$ cat src/rtl/cpu16_pkg.sv
// Shared encodings for the 16-bit multi-cycle CPU: opcodes, controller states,
// ALU operation codes, PC source selects and the decoded instruction class.
package cpu16_pkg;

    localparam logic [3:0] OP_R    = 4'b0000;
    localparam logic [3:0] OP_ADDI = 4'b0001;
    localparam logic [3:0] OP_SLTI = 4'b0010;
    localparam logic [3:0] OP_LW   = 4'b0011;
    localparam logic [3:0] OP_SW   = 4'b0100;
    localparam logic [3:0] OP_BEQ  = 4'b0101;
    localparam logic [3:0] OP_J    = 4'b0110;
    localparam logic [3:0] OP_HALT = 4'b1111;

    typedef enum logic [2:0] {
        S_FETCH  = 3'd0,
        S_DECODE = 3'd1,
        S_EXEC   = 3'd2,
        S_MEM    = 3'd3,
        S_WB     = 3'd4,
        S_HALT   = 3'd5
    } state_e;

    localparam logic [2:0] ALU_ADD   = 3'b000;
    localparam logic [2:0] ALU_SUB   = 3'b001;
    localparam logic [2:0] ALU_SLT   = 3'b100;
    localparam logic [2:0] ALU_FUNCT = 3'b111;

    localparam logic [1:0] PC_INC    = 2'b00;
    localparam logic [1:0] PC_BRANCH = 2'b01;
    localparam logic [1:0] PC_JUMP   = 2'b10;

    // is_imm_alu covers ADDI and SLTI; is_slti picks the compare within that class.
    typedef struct packed {
        logic is_r;
        logic is_imm_alu;
        logic is_slti;
        logic is_lw;
        logic is_sw;
        logic is_beq;
        logic is_j;
        logic is_halt;
        logic is_illegal;
    } instr_class_t;

endpackage

$ cat src/rtl/control_decode.sv
// Combinational opcode classifier feeding the main controller.
module control_decode
    import cpu16_pkg::*;
(
    input  logic [3:0]   opcode,
    output instr_class_t cls
);

    always_comb begin
        // NOTE: every output gets a default before the case so no path can infer a latch.
        cls = '0;
        case (opcode)
            OP_R:    cls.is_r       = 1'b1;
            OP_ADDI: cls.is_imm_alu = 1'b1;
            OP_SLTI: begin
                cls.is_imm_alu = 1'b1;
                cls.is_slti    = 1'b1;
            end
            OP_LW:   cls.is_lw      = 1'b1;
            OP_SW:   cls.is_sw      = 1'b1;
            OP_BEQ:  cls.is_beq     = 1'b1;
            OP_J:    cls.is_j       = 1'b1;
            OP_HALT: cls.is_halt    = 1'b1;
            default: cls.is_illegal = 1'b1;
        endcase
    end

endmodule

$ cat src/rtl/multicycle_control.sv
// Multi-cycle main controller: sequences FETCH/DECODE/EXEC/MEM/WB, drives the
// datapath strobes, stalls on mem_ready and counts retired instructions.
module multicycle_control
    import cpu16_pkg::*;
#(
    parameter int CNT_W = 16
) (
    input  logic             clk,
    input  logic             rst_n,
    input  logic [15:0]      instr,
    input  logic             zero,
    input  logic             mem_ready,
    output logic             pc_write,
    output logic [1:0]       pc_src,
    output logic             ir_write,
    output logic             reg_write,
    output logic             reg_dst,
    output logic             mem_to_reg,
    output logic             alu_src_b,
    output logic [2:0]       alu_op,
    output logic             mem_read,
    output logic             mem_write,
    output logic             halted,
    output logic [2:0]       state,
    output logic [CNT_W-1:0] retired
);

    state_e           state_q, state_d;
    logic [CNT_W-1:0] retired_q, retired_d;
    logic             retire;
    instr_class_t     cls;

    // Register and immediate fields belong to the datapath, not the controller.
    logic unused_instr_bits;
    assign unused_instr_bits = ^instr[11:0];

    control_decode u_decode (
        .opcode (instr[15:12]),
        .cls    (cls)
    );

    always_comb begin
        state_d = state_q;
        retire  = 1'b0;
        case (state_q)
            S_FETCH: begin
                if (mem_ready) state_d = S_DECODE;
            end
            S_DECODE: begin
                if (cls.is_halt) begin
                    state_d = S_HALT;
                end else if (cls.is_j || cls.is_illegal) begin
                    state_d = S_FETCH;
                    retire  = 1'b1;
                end else begin
                    state_d = S_EXEC;
                end
            end
            S_EXEC: begin
                if (cls.is_lw || cls.is_sw) begin
                    state_d = S_MEM;
                end else if (cls.is_beq) begin
                    state_d = S_FETCH;
                    retire  = 1'b1;
                end else begin
                    state_d = S_WB;
                end
            end
            S_MEM: begin
                if (mem_ready) begin
                    if (cls.is_lw) begin
                        state_d = S_WB;
                    end else begin
                        state_d = S_FETCH;
                        retire  = 1'b1;
                    end
                end
            end
            S_WB: begin
                state_d = S_FETCH;
                retire  = 1'b1;
            end
            S_HALT:  state_d = S_HALT;
            default: state_d = S_FETCH;
        endcase
        retired_d = retire ? retired_q + CNT_W'(1) : retired_q;
    end

    // Synchronous reset: rst_n is only looked at on the rising edge.
    always_ff @(posedge clk) begin
        // NOTE: state is updated with non-blocking assignments so every flop samples pre-edge values.
        if (!rst_n) begin
            state_q   <= S_FETCH;
            retired_q <= '0;
        end else begin
            state_q   <= state_d;
            retired_q <= retired_d;
        end
    end

    // Strobes decode the current state and opcode; rst_n low forces everything quiet.
    always_comb begin
        pc_write   = 1'b0;
        pc_src     = PC_INC;
        ir_write   = 1'b0;
        reg_write  = 1'b0;
        reg_dst    = 1'b0;
        mem_to_reg = 1'b0;
        alu_src_b  = 1'b0;
        alu_op     = ALU_ADD;
        mem_read   = 1'b0;
        mem_write  = 1'b0;
        halted     = 1'b0;
        if (rst_n) begin
            case (state_q)
                S_FETCH: begin
                    mem_read = 1'b1;
                    ir_write = mem_ready;
                    pc_write = mem_ready;
                end
                S_DECODE: begin
                    if (cls.is_j) begin
                        pc_write = 1'b1;
                        pc_src   = PC_JUMP;
                    end
                end
                S_EXEC: begin
                    if (cls.is_r) begin
                        alu_op = ALU_FUNCT;
                    end else if (cls.is_imm_alu) begin
                        alu_src_b = 1'b1;
                        alu_op    = cls.is_slti ? ALU_SLT : ALU_ADD;
                    end else if (cls.is_lw || cls.is_sw) begin
                        alu_src_b = 1'b1;
                    end else if (cls.is_beq) begin
                        alu_op   = ALU_SUB;
                        pc_src   = PC_BRANCH;
                        pc_write = zero;
                    end
                end
                S_MEM: begin
                    mem_read  = cls.is_lw;
                    mem_write = cls.is_sw;
                end
                S_WB: begin
                    reg_write  = 1'b1;
                    reg_dst    = cls.is_r;
                    mem_to_reg = cls.is_lw;
                end
                S_HALT:  halted = 1'b1;
                default: ;
            endcase
        end
    end

    assign state   = state_q;
    assign retired = retired_q;

endmodule
$ cat config.mk
export PLATFORM = asap7
export DESIGN_NAME = multicycle_control
export DESIGN_NICKNAME = d
export VERILOG_FILES = /design/src/rtl/cpu16_pkg.sv /design/src/rtl/control_decode.sv /design/src/rtl/multicycle_control.sv
export SDC_FILE = /design/constraint.sdc
export NUM_CORES = 1
export LEC_CHECK = 0
export ABC_AREA = 1
export ABC_CLOCK_PERIOD_IN_PS = 250
export BUFFER_PORTS_ARGS = -buffer_cell BUFx2_ASAP7_75t_R
export CORE_ASPECT_RATIO = 1.1
export CORE_UTILIZATION = 30
export CORNER = TC
export CTS_BUF_LIST = BUFx16f_ASAP7_75t_R
export DETAILED_ROUTE_END_ITERATION = 7
export SYNTH_ARGS = -nofsm -noshare
export SYNTH_HDL_FRONTEND = slang
export SYNTH_SLANG_ARGS = --single-unit
$ cat constraint.sdc
# times in ps, capacitances in fF
create_clock -name clk -period 250 [get_ports clk]
set_input_delay 50 -clock clk [delete_from_list [all_inputs] [get_ports clk]]
set_output_delay 50 -clock clk [all_outputs]
set_load 2 [all_outputs]
# Yosys cells after proc, flatten, opt, wreduce, memory -nomap -nowiden
# Index checks and enable logic that the tools add are counted.
# op_classes
magnitude_cmp	0
div	0
muxes	64
addsub	1
mul	0
eq_ne	14
bitwise	0
n_reduce_logical	7
n_shift	0
# op_table
operator	n
two-way mux 1 bit	45
two-way mux 3 bit	11
adder 16 x 1 -> 16 bit, second input constant	1
case mux 3 bit (5 select lines)	1
equality test 4 x 3 -> 1 bit, second input constant	3
equality test 4 x 2 -> 1 bit, second input constant	2
OR reduction 8 bit	1
equality test 3 x 2 -> 1 bit, second input constant	2
equality test 3 bit, second input constant	2
two-way mux 2 bit	3
equality test 4 x 1 -> 1 bit, second input constant	1
equality test 4 bit, second input constant	1
logical NOT 4 bit	1
!= test 2 bit, second input constant	2
case mux 1 bit (4 select lines)	1
case mux 2 bit (2 select lines)	1
equality test 3 x 1 -> 1 bit, second input constant	1
logical NOT 3 bit	1
case mux 1 bit (3 select lines)	1
logical OR 1 bit	2
case mux 1 bit (2 select lines)	1
AND reduction 2 bit	1
OR reduction 2 bit	1
# totals
latchBits	0
word_cells	88
romBits	0
mem_bits_rw	0
in_bits	20
reg_bits	19
memories	0
output_inout_bits	33

# Depth between registers and ports, before layout
# Gate-level depths: netlist of run 1.
# logic_depth
ltp_word	8
mapped_depth	10
mapped_depth_nobuf	9

# Cells and area by module
# From an unflattened synthesis of run 1, not the netlist that was laid out.
# unflattened
hier_cells	219
area_unflattened_um2	24.859
# modules_own_cells
mod	cells_each	area_per_inst_um2	n_inst	seq_area_each_um2
multicycle_control	201	22.993	1	5.540
control_decode	18	1.866	1	0.000

# Worst setup path after synthesis of run 1
# OpenSTA, ideal clock, no wires.
# synth_path
path_type	register to register
from	reg state_q[0], in the netlist state[0]
to	reg retired_q[1], in the netlist retired[1]
setup_time_ps	18.8
n_path_buf	1
path_stages_with_launch	9
t_arrival_ps	243.1
slack_ps	-11.9
synth_period_minus_slack_ps	261.9
t_required_ps	231.2
path_cell_list	DFFHQNx1 INVx2 AND3x1 NAND2x1 NAND2x1 NOR2x2 BUFx12f OA21x2 NOR2x2
# synth_between
elab_chain_cells	2
word_cells_on_any_way	5
classes_between	eq/ne: 4; mux: 1
# synth_rtl
element	line	text
start, declared	multicycle_control.sv:28	state_e state_q, state_d;
start signal, assigned	multicycle_control.sv:96	state_q <= state_d;
equality test 3 bit, or another cell as far along	multicycle_control.sv:45	case (state_q)
case mux 1 bit (4 select lines) *	multicycle_control.sv:45	
end signal, assigned	multicycle_control.sv:97	retired_q <= retired_d;
end, declared	multicycle_control.sv:29	logic [CNT_W-1:0] retired_q, retired_d;
# Every way passes the cells marked *; elsewhere a longest branch is shown, timed or not.
# A chain may end at the register's enable or synchronous reset.

# Worst setup path in the final report of run 1
# layout_path
from	reg state_q[1], in the netlist state[1]
to	out alu_op[0]
# layout_between
elab_chain_cells	3
# layout_rtl
element	line	text
equality test 3 x 2 -> 1 bit	multicycle_control.sv:115	case (state_q)
two-way mux 3 bit	multicycle_control.sv:115	
two-way mux 3 bit	multicycle_control.sv:114	if (rst_n) begin
end, declared	multicycle_control.sv:20	output logic [2:0] alu_op,
# No other way between the ends.

==> results.yml, run 1 <==
clock_tree:
  numCtsBuffers: 3
  htreeDepth: 1
  insertion_delay_ps: 36
  ctsHoldBuffers: 0
  cts_tree: "done"
  clockRootBuffer: "BUFx16f"
  cts_buffer_depth: 2
  cts_sinks: 19
  clk_pin_slew_ps: 10
grt:
  grt_max_degree: 11
  grt_overflow: 0
  grt_pass1_wl_um: 849
  grt_pass1_vias: 2003
  grt.total_usage_pct: 5.564
worst_hold_path:
  holdPathEnd: "state[2]$_SDFFE_PN0P_"
  min_from: "mem_ready"
  worstHoldPathCells: 4
  hp-class: "in -> reg"
floorplan:
  io_pins: 53
  fp.dieH_um: 11.23
  coreArea_um2: 74.10
  fp.dieW_um: 10.39
  start_util_pct: 31.38
  rows: 33
  fp.dieArea_um2: 116.8
cells_and_area:
  ff_latch_area_um2: 5.555
  syn_to_final_growth_pct: 50.53
  multi_input_area_um2: 16.14
  fillCellCount: 418
  fin_nets: 325
  n_antenna_cell: 0
  final_cell_count_no_fill: 370
  drive_gt1_share_pct: 48.68
run_status:
  violations: "negative setup slack"
  status: "finished, violations left"
timing:
  setup_ws_ps: -34.02
  tightest_slew_ps: 86.93
  setup_viol: 28
  slew_viol_final: 0
  layout_min_cycle_time_ps: 284.0
  fin_skew_ps: 1.587
  fin_crit_sh_pct: 113.6
  fmax_mhz: 3521
  rsz0062_at_grt: "yes"
  hold_viol_final: 0
  maxSlewHeadroom_pct: 72.84
setup_path:
  crit_family: "simple AND/OR/NAND/NOR gates"
  cp-startpoint: "state[1]$_SDFFE_PN0P_"
  path_cells: "INVx2 > AND3x4 > AND2x4 > AND3x1 > AO21x1 > BUFx3"
  critPathKind: "reg -> out"
  critical_path_required_ps: 200
  crit_arrival_ps: 234
  crit_path_start_kind: "register"
  r2r_slack_ps: -9
  cpPeakStageDelay_ps: 55
  worstReg2RegEnd: "retired[12]$_SDFFE_PN0P_"
  worstSetupEndpointType: "primary output"
  path_max_fanout: 4
  cp_num_buf_inv: 2
  cp_slowest_cell: "DFFHQNx1"
  rr_worst_depth: 9
  r2r-start: "state[0]$_SDFFE_PN0P_"
drt:
  routedWlPerCell_um: 1.368
  antenna_left: 0
  drc: 0
  drtPass1Iterations: 2
  vias: 2006
  drt-total-wl_um: 506
  drtIter0Drc: 16
  via_per_inst: 5.422
yosys:
  synth_xor_xnor_area_share_pct: 2.759
  synth_comb_area_leader: "simple AND/OR/NAND/NOR gates"
  synth_compound_area_share_pct: 22.51
  ys_warn_count: 1
  syn_nets: 231
  synthTopCellsByCount: "INVx1 (35), NOR2x1 (26), NAND2x1 (24)"
  synthAdderAreaFrac_pct: 0
  ys_types: 28
  yosysMostFrequentCell: "INVx1"
  synth_top_cell_by_area: "DFFHQNx1"
  ys_ff_latch: 19
  synth_top_flop_cell: "DFFHQNx1"
  synth-simple-area-share_pct: 38.93
  synth.top_cell.area_share_pct: 23.82
  syn-cell-area_um2: 23.26
  syn_avg_cell_area_um2: 0.1102
  synthArstFlopShare_pct: 0
  yosysSeqAreaShare_pct: 23.82
  synthCells: 211
  netlist_top_cells_area: "DFFHQNx1 (24%), NOR2x1 (9.8%), NAND2x1 (9.0%)"
power:
  finalPower_mw: 0.2728
  p_per_area_nw_per_um2: 7792
  p_leak_nw: 39.28
  ir_worst_vdd_v: 0.003822
place:
  dp_slack_ps: -26.71
  place_inst: 354
  gp_congestion: 0.5401
  place_hpwl_um: 408.6
  port_buffers: 40
run:
  cap_violations: 0
## cell usage in the layout, fill, tap and decap left out, types with 2 or more instances in the layout
| cell type | netlist | final |
|---|---|---|
| NOR3x1 | 2 | 2 |
| INVx2 | 5 | 9 |
| OR4x1 | 2 | 2 |
| INVx1 | 35 | 32 |
| OAI21x1 | 12 | 12 |
| BUFx3 | 0 | 55 |
| NOR2x2 | 3 | 6 |
| BUFx16f | 0 | 3 |
| XOR2x2 | 4 | 4 |
| OA21x2 | 8 | 8 |
| BUFx2 | 3 | 26 |
| AO21x1 | 7 | 7 |
| AND2x4 | 1 | 3 |
| NOR2x1 | 26 | 24 |
| NAND3x1 | 3 | 3 |
| AND3x1 | 18 | 15 |
| AOI21x1 | 17 | 17 |
| DFFHQNx1 | 19 | 18 |
| NAND2x2 | 3 | 8 |
| BUFx6f | 1 | 11 |
| AND2x2 | 9 | 7 |
| NAND2x1 | 24 | 20 |
| AND3x4 | 0 | 4 |
## worst reg2reg max path, stage by stage (launching register included)
cell,delay (ps)
DFFHQNx2,76
INVx2,17
AND3x4,29
BUFx6f,18
NAND2x2,10
INVx2,11
NOR2x2,17
NAND2x2,30
OAI21x1,20
AOI21x1,14
## power by group
group	internal, mW	switching, mW	total [mW]	leakage, nW
registers	0.0930	0.00172	0.0947	4.22
logic	0.0289	0.0292	0.0582	33.5
clock network	0.0838	0.0360	0.120	1.56
## flip-flops by register name, summed over array words and instances, names as in the netlist
signal and count:
state 3, retired 16
## what timing repair did
action / CTS / global route
endpoints found under the setup margin: 24 / 30
gates cloned: 2 / 0
setup buffers: 6 / 7
resized for setup: 22 / 20
pin swaps: 15 / 15
## worst max-delay path by stage
stage                                     to  cells past startpoint
floorplan           retired[10]$_SDFFE_PN0P_                      9
global placement     retired[3]$_SDFFE_PN0P_                     11
detailed placement   retired[7]$_SDFFE_PN0P_                     10
CTS                                 pc_write                      6
global route                       alu_op[0]                      6
finish                             alu_op[0]                      6
## area by class of cell
cell class              instances  area share (%)
well taps                      66           5.498
flip-flops and latches         19           15.87
clock inverters                 1          0.1249
multi-input cells             147           46.11
inverters                      41           5.581
repair buffers                 93           24.07
clock buffers                   3           2.749
## per-stage QoR
step	TNS [ps]	hold slack, ps	cell area [um2]	utilization, %
global route	-542.1	65.31	35.01	47.25
global placement	-337.2	66.61	31.38	42.35
floorplan	-65.44	69.79	23.49	-
detailed placement	-361.0	66.59	31.38	42.35
finish	-323.1	61.40	35.01	47.25
CTS	-342.1	59.74	33.84	45.67
## metal layers
metal  up-vias  global-route usage, %  routed length (um)
M5           0                  1.200                   9
M1         854                      -                   -
M6           0                      0                   0
M2        1069                  11.41                 203
M4          13                  2.155                  35
M7           -                      0                   0
M3          70                  12.06                 258
## cells by family after synthesis
group,Yosys count
simple gates,94
flops,19
xor+xnor,4
buf+inv,47
compound gates,47
No activity file was read; power rests on OpenSTA's default activity.
==> run 2: changes to the inputs <==
--- a/config.mk
+++ b/config.mk
@@ -13,6 +13,7 @@
 export CORNER = TC
 export CTS_BUF_LIST = BUFx16f_ASAP7_75t_R
 export DETAILED_ROUTE_END_ITERATION = 7
+export PLACE_DENSITY = 0.62
 export SYNTH_ARGS = -nofsm -noshare
 export SYNTH_HDL_FRONTEND = slang
 export SYNTH_SLANG_ARGS = --single-unit
==> results.yml, run 2 (same netlist as run 1, synthesis figures left out) <==
run_status:
  status: "finished, violations left"
  violations: "negative setup slack"
cells_and_area:
  syn_to_final_growth_pct: 49.91
  final_cell_count_no_fill: 370
  layout_common_cells: "BUFx3 (57), INVx1 (34), BUFx2 (27), NOR2x1 (25), DFFHQNx1 (19)"
  largest_reg_flops: 16
  fin_nets: 325
  layout_commonest_cell: "BUFx3"
  n_antenna_cell: 0
  drive_gt1_share_pct: 48.03
drt:
  drc: 0
  vias: 1995
  antenna_left: 0
  drtIter0Drc: 11
  wl_m2_um: 199
  wl_m3_um: 245
  dr_wl_m4_um: 39
  drtPass1Iterations: 4
  drt-total-wl_um: 495
  via_per_inst: 5.392
  routedWlPerCell_um: 1.338
floorplan:
  start_util_pct: 31.38
  io_pins: 53
  coreArea_um2: 74.10
  fp.dieArea_um2: 116.8
  fp.dieW_um: 10.39
  rows: 33
  fp.dieH_um: 11.23
worst_hold_path:
  hp-class: "in -> reg"
setup_path:
  path_max_fanout: 3
  crit_path_start_kind: "register"
  crit_arrival_ps: 235
  critPathKind: "reg -> out"
  critical_path_required_ps: 200
  worstSetupEndpointType: "primary output"
power:
  swShare_pct: 24.53
  p_leak_nw: 38.61
  p_per_area_nw_per_um2: 7826
  p_sw_mw: 0.06693
  clockPowerShare_pct: 43.9
  p_int_mw: 0.2059
  ir_worst_vdd_v: 0.002592
  power_frac_seq_pct: 34.5
  p_comb_share_pct: 21.6
clock_tree:
  clockRootBuffer: "BUFx16f"
  numCtsBuffers: 3
  clk_pin_slew_ps: 11
  ctsHoldBuffers: 0
  cts_sinks: 19
  insertion_delay_ps: 37
  cts_tree: "done"
  htreeDepth: 1
  cts_buffer_depth: 2
run:
  cap_violations: 0
grt:
  grt.total_usage_pct: 5.451
  grt_max_degree: 14
  grt_overflow: 0
  grt_pass1_wl_um: 827
  grt_pass1_vias: 1949
timing:
  tightest_slew_ps: 87.15
  rsz0062_at_grt: "yes"
  maxSlewHeadroom_pct: 72.77
  setup_viol: 29
  slew_viol_final: 0
  whs_ps: 53.33
  hold_viol_final: 0
  layout_min_cycle_time_ps: 285.2
  fin_crit_sh_pct: 114.1
  setup_ws_ps: -35.23
  fmax_mhz: 3506
  fin_skew_ps: 1.905
place:
  place_hpwl_um: 387.6
  port_buffers: 40
  place_inst: 353
  gp_congestion: 0.5597
==> run 2: changes by cell type in the layout (fill, tap and decap cells not counted) <==
cell | previous run | this run
NOR2x1 | 24 | 25
NAND2x2 | 8 | 10
INVx2 | 9 | 7
DFFHQNx1 | 18 | 19
NOR2x2 | 6 | 5
BUFx6f | 11 | 9
BUFx3 | 55 | 57
BUFx2 | 26 | 27
NAND2x1 | 20 | 18
DFFHQNx2 | 1 | 0
BUFx4f | 1 | 0
INVx1 | 32 | 34
==> run 2: path summary, 6_finish.rpt <==
kind                                               start  slack [ps]  depth (start not counted)                  endpoint
worst min register to register  retired[14]$_SDFFE_PN0P_          66                          3  retired[14]$_SDFFE_PN0P_
worst min-delay path                               rst_n          53                          2     state[1]$_SDFFE_PN0P_
worst max register to register     state[0]$_SDFFE_PN0P_         -31                         11   retired[7]$_SDFFE_PN0P_
worst max-delay path               state[0]$_SDFFE_PN0P_         -35                          7                  mem_read
==> run 2: what timing repair did <==
| item | 4_1_cts | 5_1_grt |
|---|---|---|
| cloned | 2 | 0 |
| endpoints found under the setup margin | 24 | 30 |
| pin swaps | 20 | 9 |
| setup buffers | 10 | 2 |
| resized for setup | 32 | 6 |
==> run 2: worst max-delay path: stages (launching register included) <==
cell and delay (ps):
DFFHQNx1 60, BUFx3 29, INVx2 10, AND3x4 26, BUFx6f 17, AO21x1 17
AND2x2 21, BUFx6f 17
==> run 2: through the flow <==
step                TNS [ps]  utilization, %  setup slack [ps]  total power, mW  area (um2)
CTS                   -573.7           46.54            -34.18           0.2720       34.48
global placement      -350.0           42.15            -26.07           0.1459       31.23
floorplan             -65.44               -            -7.279           0.1309       23.49
detailed placement    -362.6           42.15            -27.41           0.1461       31.23
finish                -618.0           47.05            -35.23           0.2728       34.86
global route          -815.6           47.05            -41.55           0.2798       34.86
==> run 2: final cells by class <==
cell class	count	area, um2
clock buffers	3	0.9623
clock inverters	1	0.04374
fillers	403	39.23
inverters	41	1.925
multi-input cells	147	16.20
flip-flops and latches	19	5.540
well taps	66	1.925
repair buffers	93	8.267
==> run 2: layer usage <==
layer	part of all wire (%)	track usage [%]	up-vias
M6	0	0	0
M2	40	11.03	1044
M3	49	11.42	77
M4	7.9	2.532	20
M7	0	0	-
M1	-	-	854
M5	2.2	1.455	0
==> run 2: power groups by stage <==
stage / Clock (mW) / Combinational [mW] / Sequential, mW
2_1_floorplan: 0 / 0.0345 / 0.0964
3_3_place_gp: 0 / 0.0495 / 0.0964
3_5_place_dp: 0 / 0.0497 / 0.0964
4_1_cts: 0.120 / 0.0574 / 0.0942
5_1_grt: 0.124 / 0.0615 / 0.0941
6_report: 0.120 / 0.0589 / 0.0942
==> run 3: changes to the inputs <==
--- a/config.mk
+++ b/config.mk
@@ -8,11 +8,12 @@
 export ABC_AREA = 1
 export ABC_CLOCK_PERIOD_IN_PS = 250
 export BUFFER_PORTS_ARGS = -buffer_cell BUFx2_ASAP7_75t_R
-export CORE_ASPECT_RATIO = 1.1
+export CORE_ASPECT_RATIO = 0.6
 export CORE_UTILIZATION = 30
 export CORNER = TC
 export CTS_BUF_LIST = BUFx16f_ASAP7_75t_R
 export DETAILED_ROUTE_END_ITERATION = 7
+export GPL_ROUTABILITY_DRIVEN = 0
 export PLACE_DENSITY = 0.62
 export SYNTH_ARGS = -nofsm -noshare
 export SYNTH_HDL_FRONTEND = slang
==> results.yml, run 3 (same netlist as run 1, synthesis figures left out) <==
clock_tree:
  cts_sinks: 19
  clockRootBuffer: "BUFx16f"
  htreeDepth: 1
  insertion_delay_ps: 37
  ctsHoldBuffers: 0
  clk_pin_slew_ps: 10
  cts_buffer_depth: 2
  cts_tree: "done"
  numCtsBuffers: 3
timing:
  slew_viol_final: 0
  setup_viol: 28
  hold_viol_final: 0
  fmax_mhz: 3464
  rsz0062_at_grt: "yes"
  fin_skew_ps: 2.076
  setup_ws_ps: -38.70
  tightest_slew_ps: 78.40
  layout_min_cycle_time_ps: 288.7
  maxSlewHeadroom_pct: 75.50
  setup_tns_ps: -719.2
  fin_crit_sh_pct: 115.5
  whs_ps: 59.15
power:
  ir_worst_vdd_v: 0.003877
  p_sw_mw: 0.06849
  p_int_mw: 0.2051
  p_per_area_nw_per_um2: 7948
  power_frac_seq_pct: 34.5
  p_leak_nw: 39.02
  swShare_pct: 25.04
  finalPower_mw: 0.2736
  clockPowerShare_pct: 44.0
  p_comb_share_pct: 21.6
grt:
  grt_pass1_vias: 1875
  grt_pass1_wl_um: 861
  grt.total_usage_pct: 5.826
  grt_overflow: 0
  grt_max_degree: 11
cells_and_area:
  final_util_pct: 46.85
  layout_common_cells: "BUFx3 (54), INVx1 (34), BUFx2 (26), NOR2x1 (25), DFFHQNx1 (19)"
  drive_gt1_share_pct: 48.34
  n_antenna_cell: 0
  post-route-cell-area_um2: 34.42
  largest_reg_flops: 16
  fin_nets: 323
  final_cell_count_no_fill: 350
  syn_to_final_growth_pct: 48.03
  layout_commonest_cell: "BUFx3"
floorplan:
  fp.dieW_um: 13.37
  start_util_pct: 31.65
  io_pins: 53
  coreArea_um2: 73.48
  rows: 24
  fp.dieH_um: 8.820
  fp.dieArea_um2: 117.9
setup_path:
  critical_path_required_ps: 200
  r2r_slack_ps: -33
  critPathKind: "reg -> out"
  worstSetupEndpointType: "primary output"
  crit_arrival_ps: 239
  r2r-start: "state[0]$_SDFFE_PN0P_"
  worstReg2RegEnd: "retired[7]$_SDFFE_PN0P_"
  rr_worst_depth: 11
  crit_path_start_kind: "register"
  path_max_fanout: 4
run:
  cap_violations: 0
place:
  place_hpwl_um: 426.4
  dp_slack_ps: -27.36
  post_dp_cell_area_um2: 30.18
  port_buffers: 40
  place_inst: 329
drt:
  drt-total-wl_um: 554
  drc: 0
  vias: 2010
  routedWlPerCell_um: 1.583
  antenna_left: 0
  drtPass1Iterations: 2
  via_per_inst: 5.743
  drtIter0Drc: 24
worst_hold_path:
  holdPathEnd: "state[2]$_SDFFE_PN0P_"
  worstHoldPathCells: 4
  hp-class: "in -> reg"
  min_from: "mem_ready"
run_status:
  status: "finished, violations left"
  violations: "negative setup slack"
## run 3: power groups by stage
stage / registers [mW] / clock network, mW / logic, mW
final: 0.0943 / 0.120 / 0.0590
after CTS: 0.0943 / 0.121 / 0.0537
after global routing: 0.0943 / 0.123 / 0.0615
after global placement: 0.0965 / 0 / 0.0470
after detailed placement: 0.0965 / 0 / 0.0472
after floorplan: 0.0964 / 0 / 0.0345
## run 3: routing by layer
layer	part of all wire, %	wire [um]	track usage (%)	up-vias
M1	-	-	-	850
M3	40	224	9.633	99
M7	0	0	0	-
M2	48	267	14.99	1032
M5	3.6	20	1.686	0
M4	7.2	40	2.196	29
M6	0	0	0	0
## run 3: worst max-delay path by stage
stage / startpoint / end / slack, ps / depth (start not counted)
floorplan: state[1]$_SDFFE_PN0P_ / retired[10]$_SDFFE_PN0P_ / -7 / 9
global placement: instr[14] / retired[7]$_SDFFE_PN0P_ / -27 / 10
detailed placement: instr[14] / retired[7]$_SDFFE_PN0P_ / -27 / 10
CTS: state[2]$_SDFFE_PN0P_ / pc_write / -38 / 5
global route: state[0]$_SDFFE_PN0P_ / reg_dst / -45 / 6
finish: state[0]$_SDFFE_PN0P_ / reg_dst / -39 / 6
## run 3: final cells by class
class	instances	area, um2
fill	379	39.06
multi-input combinational	147	16.32
clock buffer	3	0.9623
timing repair buffer	91	8.223
tap	48	1.400
inverter	41	1.939
sequential	19	5.540
clock inverter	1	0.04374
## run 3: what timing repair did
item,4_1_cts,5_1_grt
setup buffers,9,7
cloned,2,0
endpoints found under the setup margin,25,29
gates resized for setup,27,15
pin swaps,20,9
## run 3: worst max-delay path, cell delays in order (launching register included)
cell and delay (ps):
DFFHQNx1 67, BUFx6f 26, AND3x4 29, BUFx6f 18
AND2x4 18, AND3x1 23, BUFx3 19
